`src/rtl/pipe_stage_skid.sv`:
```
// Pipeline stage boundary with valid/ready handshake and a two-entry skid buffer.
// It also provides a synchronous flush that leaves a bubble, and a saturating stall-cycle counter.
module pipe_stage_skid #(
  parameter int unsigned       DATA_W = 160,
  parameter logic [DATA_W-1:0] BUBBLE = '0,
  parameter int unsigned       CNT_W  = 16
) (
  input  logic              Clk,
  input  logic              Rst_n,
  input  logic              in_valid,
  output logic              in_ready,
  input  logic [DATA_W-1:0] in_data,
  output logic              out_valid,
  input  logic              out_ready,
  output logic [DATA_W-1:0] out_data,
  input  logic              flush,
  input  logic              stat_clr,
  output logic [1:0]        occupancy,
  output logic [CNT_W-1:0]  stall_cnt
);

  typedef enum logic [1:0] {
    EMPTY = 2'd0,
    ONE   = 2'd1,
    FULL  = 2'd2
  } state_t;

  state_t            state;
  logic [DATA_W-1:0] head;
  logic [DATA_W-1:0] skid;
  logic              in_fire;
  logic              out_fire;

  // Every output is a decode of registered state, so there is no input-to-output path.
  assign in_ready  = (state != FULL);
  assign out_valid = (state != EMPTY);
  assign out_data  = head;
  assign occupancy = state;

  assign in_fire  = in_valid & in_ready;
  assign out_fire = out_valid & out_ready;

  always_ff @(posedge Clk or negedge Rst_n) begin
    if (!Rst_n) begin
      state <= EMPTY;
      head  <= BUBBLE;
      skid  <= BUBBLE;
    end else if (flush) begin
      state <= EMPTY;
      head  <= BUBBLE;
      skid  <= BUBBLE;
    end else begin
      case (state)
        EMPTY: begin
          if (in_fire) begin
            head  <= in_data;
            state <= ONE;
          end
        end
        ONE: begin
          if (in_fire && out_fire) begin
            head <= in_data;
          end else if (in_fire) begin
            skid  <= in_data;
            state <= FULL;
          end else if (out_fire) begin
            head  <= BUBBLE;
            state <= EMPTY;
          end
        end
        FULL: begin
          if (out_fire) begin
            head  <= skid;
            skid  <= BUBBLE;
            state <= ONE;
          end
        end
        default: begin
          state <= EMPTY;
          head  <= BUBBLE;
          skid  <= BUBBLE;
        end
      endcase
    end
  end

  always_ff @(posedge Clk or negedge Rst_n) begin
    if (!Rst_n) begin
      stall_cnt <= '0;
    end else if (stat_clr) begin
      stall_cnt <= '0;
    end else if (out_valid && !out_ready && (stall_cnt != '1)) begin
      stall_cnt <= stall_cnt + CNT_W'(1);
    end
  end

endmodule
```
`config.mk`:
```
export PLATFORM = asap7
export DESIGN_NAME = pipe_stage_skid
export DESIGN_NICKNAME = d
export VERILOG_FILES = /design/src/rtl/pipe_stage_skid.sv
export SDC_FILE = /design/constraint.sdc
export NUM_CORES = 1
export LEC_CHECK = 0
export ABC_CLOCK_PERIOD_IN_PS = 380
export BUFFER_PORTS_ARGS = -buffer_cell BUFx2_ASAP7_75t_R
export CAP_MARGIN = 20
export CORE_UTILIZATION = 35
export CORNER = TC
export CTS_CLUSTER_DIAMETER = 40
export DETAILED_ROUTE_END_ITERATION = 7
export MAX_ROUTING_LAYER = M5
export REMOVE_ABC_BUFFERS = 1
export SETUP_SLACK_MARGIN = 5.0
export SYNTH_ARGS = -nofsm -noshare
export SYNTH_HDL_FRONTEND = slang
export SYNTH_SLANG_ARGS = --single-unit
```
`constraint.sdc`:
```
# times in ps, capacitances in fF
create_clock -name Clk -period 380 [get_ports Clk]
set_clock_uncertainty 10 [all_clocks]
set_input_delay 76 -clock Clk [delete_from_list [all_inputs] [get_ports Clk]]
set_output_delay 76 -clock Clk [all_outputs]
set_load 5 [all_outputs]
```
==> results.py, run 1 <==
metrics = {
    "timing": {
        "hold_violations": 0,
        "worstMarginPinSlew_ps": 181.8,
        "slew_headroom": 0.4318,
        "slew_violations": 0,
        "finalWorstSetupSlack_ps": 19.84,
        "finalSetupViolCount": 0,
        "fin_crit_ps": 360.2,
        "setup_tns_ps": 0,
        "max_freq_ghz": 2.777,
        "period_share": 0.9478,
        "rsz0062_at_grt": "false",
    },
    "floorplan": {
        "dieArea_sq_um": 815.1,
        "die_y_microns": 28.55,
        "core_area_sq_um": 701.6,
        "rows": 98,
        "ioPinCount": 346,
        "initial_utilization": 0.3517,
        "die_x_microns": 28.55,
    },
    "logic_synthesis": {
        "synthesis.area_sq_um": 246.7,
        "synth_area_leaders": "DFFASRHQNx1 52%, OAI22x1 9.5%, OA21x2 6.8%",
        "yosys.area.top_type": "DFFASRHQNx1",
        "synth-seq-cells": 338,
        "syn_avg_cell_area_sq_um": 0.1446,
        "synthArstFlopShare": 1.000,
        "synth.cells.most_frequent": "342 x INVx1, 338 x DFFASRHQNx1, 171 x AO21x1, 167 x NAND2x1, 165 x AND3x1",
        "postSynthCellCount": 1706,
        "synth_seq_area_share": 0.5193,
        "ys_types": 33,
        "yosysTopAreaCellShare": 0.5193,
        "ys.warnings.count": 1,
        "synth_most_common_cell": "INVx1",
        "synthFlopType": "DFFASRHQNx1",
    },
    "run_status": {
        "status": "finished clean",
    },
    "placed_design": {
        "gp_congestion": 0.6020,
        "hpwl_microns": 4328,
        "port_buffers": 345,
        "place_inst": 2580,
        "dpl_worst_slack_ps": 34.59,
    },
    "grt": {
        "grt_pass1_vias": 16860,
        "grt_pass1_wl_microns": 9698,
        "grt_usage": 0.1181,
        "grt_max_degree": 74,
        "grt_overflow_total": 0,
    },
    "drt": {
        "vias": 18300,
        "wirelength_microns": 6333,
        "drtIter0Drc": 413,
        "drt_pass1_iterations": 4,
        "ant_nets": 0,
        "routedWlPerCell_microns": 2.401,
        "viasPerCell": 6.936,
        "drc": 0,
    },
    "worst_setup_path": {
        "path_buf_inv": 3,
        "critPathRequiredTime_ps": 294,
        "path_class": "reg -> out",
        "cp.arrival_ps": 274,
        "crit_family": "buffers and inverters",
        "cp_cell_sequence": "INVx3 > NAND2x2 > BUFx10 > BUFx4f",
        "cp-end-kind": "output port",
        "cp_slowest_cell": "DFFASRHQNx1",
        "critPathMaxFanout": 16,
        "max_stage_delay_ps": 70,
        "r2r_slack_ps": 42,
        "start_kind": "flop",
    },
    "clocking": {
        "root_buffer": "BUFx8",
        "cts_tree": "done",
        "cts.reportedPaths.clkPinSlew_ps": 19,
        "clk_latency_ps": 92,
        "htreeDepth": 1,
        "clock_sinks": 338,
        "cts_buffer_depth": 3,
        "cts_buffers": 20,
    },
    "pwr": {
        "leakage_uw": 0.2031,
        "power_density_nw_per_um2": 7228,
        "peakVddDrop_mv": 3.388,
    },
    "layout": {
        "nNetsFinal": 2546,
        "nFillCells": 3574,
        "multi_input_area_sq_um": 91.56,
        "seq_area_sq_um": 128.1,
        "utilization": 0.4282,
        "diodes": 0,
        "drive_gt1_frac": 0.2772,
        "fin_cells": 2638,
        "area_growth_syn_to_layout_pct": 21.77,
    },
    "run": {
        "drv_cap": 0,
    },
    "worst_hold_path": {
        "min_path_type": "in -> reg",
    },
}
[power breakdown]
part,internal [uW],switching [uW]
Sequential,743,51.7
Combinational,216,362
Clock,421,379
Total,1380,793
[cells by family after synthesis]
| kind of cell | Yosys count | synth area share |
|---|---|---|
| buffers and inverters | 471 | 0.1096 |
| DFF | 338 | 0.5193 |
| other | 1 | 0.0001773 |
| AOI/OAI and AO/OA | 514 | 0.2327 |
| xor gates and xnor gates | 4 | 0.002600 |
| and+or+nand+nor | 378 | 0.1356 |
[state kept, by name, indices dropped and copies added (netlist names)]
signal	flops
out_data	160
skid	160
stall_cnt	16
occupancy	2
[final cells by class]
class / instances / share of cell area
Sequential cell: 338 / 0.4265
Timing Repair Buffer: 443 / 0.1191
Clock buffer: 30 / 0.02538
Clock inverter: 4 / 0.001116
Inverter: 343 / 0.05003
Tie cell: 338 / 0.04921
Multi-Input combinational cell: 896 / 0.3048
Tap cell: 246 / 0.02388
[layer usage]
metal / vias up / track usage / routed length (microns) / part of all wire
M4: 226 / 0.01613 / 561 / 0.089
M1: 6560 / - / - / -
M5: 0 / 0.02332 / 245 / 0.039
M3: 1174 / 0.1800 / 3058 / 0.48
M7: - / - / 0 / 0
M2: 10340 / 0.2251 / 2467 / 0.39
M6: 0 / - / 0 / 0
[worst reg2reg max path, stage delays in order, from the launching register on]
cell         delay [ps]
DFFASRHQNx1          69
BUFx3                36
AO21x1               21
AND2x2               59
BUFx3                61
NAND2x1              20
OA21x2               21
OAI22x1              14
[placed cells by master, fill, tap and decap left out, types with 16 or more instances in the layout]
cell,synthesis,layout
OA21x2,164,164
OR3x1,16,16
BUFx3,28,51
NAND2x1,167,166
BUFx6f,2,20
AND3x1,165,165
AO21x1,171,171
DFFASRHQNx1,338,338
INVx1,342,342
OAI22x1,160,160
BUFx16f,0,18
BUFx2,86,367
TIEHIx1,1,338
[final timing paths]
path | startpoint | endpoint | cells past startpoint
max | occupancy[1] | in_ready | 4
min in group asynchronous | Rst_n | stall_cnt[8] | 3
max in group asynchronous | Rst_n | skid[18] | 4
max reg2reg | occupancy[0] | out_data[23] | 7
min | in_data[137] | skid[137] | 3
min reg2reg | out_data[41] | out_data[41] | 1
[repair_timing]
| action | CTS | global route |
|---|---|---|
| hold endpoints to repair | 76 | 0 |
| setup buffers | 2 | 0 |
| endpoints found under the setup margin | 1 | 1 |
| gates resized for setup | 1 | 2 |
| hold buffers | 21 | 0 |
| gates cloned | 0 | 1 |
[stage by stage]
stage | total power (uW) | hold slack [ps] | instance area [sq um]
after floorplan | 1243 | 44.84 | 249.4
after global placement | 1382 | 46.68 | 290.6
after detailed placement | 1385 | 46.53 | 290.6
after CTS | 2184 | 0.05299 | 300.2
after global routing | 2242 | 1.024 | 300.4
final | 2172 | 5.775 | 300.4
Power figures use the tool's default switching activity.
==> run 2, diff against run 1 <==
--- a/config.mk
+++ b/config.mk
@@ -13,7 +13,6 @@
 export CTS_CLUSTER_DIAMETER = 40
 export DETAILED_ROUTE_END_ITERATION = 7
 export MAX_ROUTING_LAYER = M5
-export REMOVE_ABC_BUFFERS = 1
 export SETUP_SLACK_MARGIN = 5.0
 export SYNTH_ARGS = -nofsm -noshare
 export SYNTH_HDL_FRONTEND = slang
==> results.py, run 2 (same netlist as run 1, synthesis figures left out) <==
metrics = {
    "run_status": {
        "status": "finished clean",
    },
    "placed_design": {
        "port_buffers": 345,
        "dpl_worst_slack_ps": 39.19,
        "place_inst": 2559,
        "hpwl_microns": 4189,
        "gp_congestion": 0.6053,
        "placed_cell_area_sq_um": 288.9,
    },
    "timing": {
        "max_freq_ghz": 2.835,
        "finalWorstSetupSlack_ps": 27.29,
        "period_share": 0.9282,
        "setup_tns_ps": 0,
        "finalSetupViolCount": 0,
        "fin_crit_ps": 352.7,
        "slew_headroom": 0.4732,
        "hold_violations": 0,
        "worstMarginPinSlew_ps": 168.6,
        "rsz0062_at_grt": "false",
        "hold_ws_ps": 5.450,
        "slew_violations": 0,
    },
    "pwr": {
        "leakage_uw": 0.1993,
        "power_density_nw_per_um2": 7262,
        "peakVddDrop_mv": 3.360,
    },
    "worst_setup_path": {
        "path_class": "reg -> out",
        "critPathRequiredTime_ps": 294,
        "worstSetupStartpoint": "occupancy[1]",
        "cp.arrival_ps": 267,
        "cp-end-kind": "output port",
        "crit_end": "in_ready",
        "reg2reg_depth": 6,
        "r2r_end": "out_data[13]",
        "start_kind": "flop",
        "critPathMaxFanout": 17,
        "rr_startpoint": "occupancy[0]",
        "r2r_slack_ps": 44,
    },
    "clocking": {
        "clk_latency_ps": 92,
        "cts_buffers": 21,
        "cts_tree": "done",
        "cts.reportedPaths.clkPinSlew_ps": 19,
        "cts_buffer_depth": 3,
        "clock_sinks": 338,
        "root_buffer": "BUFx8",
        "cts_resized": 0,
        "htreeDepth": 1,
    },
    "drt": {
        "drtIter0Drc": 380,
        "viasPerCell": 6.844,
        "routedWlPerCell_microns": 2.355,
        "wirelength_microns": 6136,
        "vias": 17830,
        "ant_nets": 0,
        "drt_pass1_iterations": 4,
        "drc": 0,
    },
    "layout": {
        "nFillCells": 3485,
        "diodes": 0,
        "layout_common_cells": "353 x BUFx2, 342 x INVx1, 338 x DFFASRHQNx1, 338 x TIEHIx1, 171 x AO21x1",
        "mostFrequentLayoutCell": "BUFx2",
        "drive_gt1_frac": 0.2666,
        "final_cell_area_sq_um": 297.9,
        "nNetsFinal": 2511,
        "fin_cells": 2605,
        "seq_area_sq_um": 128.1,
        "multi_input_area_sq_um": 91.50,
        "area_growth_syn_to_layout_pct": 20.74,
    },
    "floorplan": {
        "ioPinCount": 346,
        "die_x_microns": 28.55,
        "die_y_microns": 28.55,
        "core_area_sq_um": 701.6,
        "initial_utilization": 0.3517,
        "rows": 98,
        "dieArea_sq_um": 815.1,
    },
    "grt": {
        "grt_usage": 0.1155,
        "grt_pass1_wl_microns": 9459,
        "grt_overflow_total": 0,
        "grt_pass1_vias": 16660,
        "grt_max_degree": 87,
    },
    "worst_hold_path": {
        "min_path_type": "in -> reg",
    },
    "run": {
        "drv_cap": 0,
    },
}
[run 2: layout make-up]
cell class / instances / area share
flip-flops and latches: 338 / 0.4301
multi-input cells: 896 / 0.3072
repair buffers: 407 / 0.1107
inverters: 343 / 0.05046
tie cells: 338 / 0.04963
clock buffers: 27 / 0.02418
well taps: 246 / 0.02408
clock inverters: 10 / 0.003671
[run 2: worst min-delay path by stage]
| stage | from | endpoint | depth (start not counted) |
|---|---|---|---|
| after floorplan | Rst_n | occupancy[0] | 0 |
| after global placement | out_data[51] | out_data[51] | 1 |
| after detailed placement | out_data[111] | out_data[111] | 1 |
| after CTS | in_data[129] | skid[129] | 3 |
| after global routing | in_data[127] | skid[127] | 3 |
| final | in_data[138] | skid[138] | 3 |
[run 2: metal layers]
layer / global-route usage / vias up / wire length [microns]
M1: - / 6492 / -
M2: 0.2195 / 9941 / 2442
M3: 0.1689 / 1186 / 2787
M4: 0.02478 / 210 / 645
M5: 0.02400 / 0 / 261
M6: - / 0 / 0
M7: - / - / 0
[run 2: critical path: stages, from the launching register on]
cell and delay, ps:
DFFASRHQNx1 68, INVx3 17, NAND2x1 24, BUFx6f 31, BUFx2 33
[run 2: power breakdown]
group	total (uW)	switching, uW	internal (uW)	leakage, uW
logic	566	356	210	0.137
registers	794	51.7	742	0.0500
clock network	803	393	410	0.0123
[run 2: repair_timing]
item | in CTS | in global routing
hold endpoints to repair | 55 | 1
setup endpoints to repair | 1 | 0
hold buffers | 6 | 1
setup buffers | 2 | 0
[run 2: through the flow]
stage,utilization,total power [uW]
floorplan,-,1228
global placement,0.4118,1374
detailed placement,0.4118,1377
CTS,0.4245,2179
global route,0.4246,2239
finish,0.4246,2163
==> run 3, diff against run 2 <==
--- a/config.mk
+++ b/config.mk
@@ -5,7 +5,7 @@
 export SDC_FILE = /design/constraint.sdc
 export NUM_CORES = 1
 export LEC_CHECK = 0
-export ABC_CLOCK_PERIOD_IN_PS = 380
+export ABC_CLOCK_PERIOD_IN_PS = 320
 export BUFFER_PORTS_ARGS = -buffer_cell BUFx2_ASAP7_75t_R
 export CAP_MARGIN = 20
 export CORE_UTILIZATION = 35
==> constraint.sdc (replaced) <==
# times in ps, capacitances in fF
create_clock -name Clk -period 320 [get_ports Clk]
set_clock_uncertainty 10 [all_clocks]
set_input_delay 64 -clock Clk [delete_from_list [all_inputs] [get_ports Clk]]
set_output_delay 64 -clock Clk [all_outputs]
set_load 5 [all_outputs]
==> results.py, run 3 (same netlist as run 1, synthesis figures left out) <==
metrics = {
    "clocking": {
        "cts.reportedPaths.clkPinSlew_ps": 20,
        "cts_tree": "done",
        "cts_buffers": 21,
        "root_buffer": "BUFx8",
        "clk_latency_ps": 95,
        "clock_sinks": 338,
        "cts_buffer_depth": 3,
        "htreeDepth": 1,
    },
    "worst_setup_path": {
        "reg2reg_depth": 6,
        "crit_cells": 6,
        "r2r_end": "out_data[23]",
        "worstSetupStartpoint": "occupancy[1]",
        "cp-end-kind": "flop",
        "cp.arrival_ps": 368,
        "crit_family": "buffers and inverters",
        "path_buf_inv": 3,
        "path_class": "reg -> reg",
        "r2r_slack_ps": 9,
        "max_stage_delay_ps": 72,
        "rr_startpoint": "occupancy[1]",
        "crit_end": "out_data[23]",
        "start_kind": "flop",
        "cp_cell_sequence": "BUFx3 > OA211x2 > OR3x1 > BUFx6f > BUFx12f > OAI22x1",
        "critPathRequiredTime_ps": 377,
        "cp_slowest_cell": "DFFASRHQNx1",
        "critPathMaxFanout": 10,
    },
    "layout": {
        "area_growth_syn_to_layout_pct": 28.41,
        "diodes": 0,
        "layout_common_cells": "512 x BUFx2, 341 x INVx1, 338 x DFFASRHQNx1, 338 x TIEHIx1, 170 x AO21x1",
        "nFillCells": 3504,
        "mostFrequentLayoutCell": "BUFx2",
        "drive_gt1_frac": 0.3311,
        "final_cell_area_sq_um": 316.8,
        "nNetsFinal": 2730,
        "fin_cells": 2825,
    },
    "drt": {
        "routedWlPerCell_microns": 2.233,
        "ant_nets": 0,
        "vias": 18940,
        "drtIter0Drc": 451,
        "drc": 0,
        "wirelength_microns": 6309,
        "viasPerCell": 6.706,
        "drt_pass1_iterations": 4,
    },
    "timing": {
        "slew_violations": 0,
        "fin_crit_ps": 310.6,
        "setup_tns_ps": 0,
        "slew_headroom": 0.2274,
        "worstMarginPinSlew_ps": 247.2,
        "finalWorstSetupSlack_ps": 9.407,
        "max_freq_ghz": 3.220,
        "finalSetupViolCount": 0,
        "period_share": 0.9706,
        "hold_violations": 0,
        "rsz0062_at_grt": "true",
    },
    "placed_design": {
        "dpl_worst_slack_ps": -0.5383,
        "hpwl_microns": 4496,
        "placed_cell_area_sq_um": 293.7,
        "place_inst": 2606,
        "port_buffers": 345,
        "gp_congestion": 0.5975,
    },
    "floorplan": {
        "die_y_microns": 28.55,
        "die_x_microns": 28.55,
        "initial_utilization": 0.3517,
        "rows": 98,
        "dieArea_sq_um": 815.1,
        "ioPinCount": 346,
        "core_area_sq_um": 701.6,
    },
    "run": {
        "drv_cap": 0,
    },
    "pwr": {
        "total_power_uw": 2662,
        "power_density_nw_per_um2": 8403,
        "leakage_uw": 0.2234,
        "peakVddDrop_mv": 3.616,
    },
    "worst_hold_path": {
        "min_path_type": "in -> reg",
        "hold_start": "in_data[136]",
    },
    "run_status": {
        "status": "finished clean",
    },
    "grt": {
        "grt_pass1_wl_microns": 9715,
        "grt_pass1_vias": 17480,
        "grt_usage": 0.1178,
        "grt_max_degree": 48,
        "grt_overflow_total": 0,
    },
}
## run 3: cell types whose count changed in the layout (fill, tap and decap cells not counted), sizes merged
cell and change:
BUF +222, CKINVDC -1, INV -1
## run 3: how the worst min path moves through the flow
stage                    end  slack (ps)  cells after the start
2_1_floorplan   occupancy[0]          33                      0
3_3_place_gp    out_data[80]          47                      1
3_5_place_dp   out_data[122]          47                      1
4_1_cts             skid[63]           2                      4
5_1_grt            skid[128]           3                      4
6_report           skid[136]           7                      4
## run 3: layout make-up
class                   instances  area, sq um  area share
flip-flops and latches        338        128.1      0.4044
multi-input cells             896        91.69      0.2894
repair buffers                626        51.61      0.1629
inverters                     343        15.05     0.04749
tie cells                     338        14.78     0.04666
clock buffers                  30        7.552     0.02384
well taps                     246        7.173     0.02264
clock inverters                 8       0.8311    0.002623
## run 3: stage by stage
step	utilization	hold WS, ps
floorplan	-	32.84
global placement	0.4187	46.66
detailed placement	0.4187	46.73
CTS	0.4489	1.513
global route	0.4516	3.110
finish	0.4516	7.227
## run 3: per-layer routing
layer	vias up	global-route usage	wire length (microns)
M2	10590	0.2214	2444
M4	209	0.01899	620
M3	1214	0.1825	3031
M1	6931	-	-
M7	-	-	0
M6	0	-	0
M5	0	0.01978	214
## run 3: what timing repair did
action | 4_1_cts | 5_1_grt
hold buffers | 168 | 0
setup endpoints to repair | 4 | 126
pin swaps | 0 | 14
setup buffers | 4 | 8
resized for setup | 7 | 25
endpoints found under the hold margin | 361 | 0
gates cloned | 0 | 1
## run 3: worst reg2reg max path: stages, from the launching register on
cell,delay [ps]
DFFASRHQNx1,72
BUFx3,35
OA211x2,43
OR3x1,38
BUFx6f,30
BUFx12f,34
OAI22x1,24
## run 3: power by group
part	leakage [uW]	total, uW	switching, uW	internal, uW
Sequential	0.0500	941	58.9	882
Clock	0.0126	972	468	504
Combinational	0.161	749	445	304
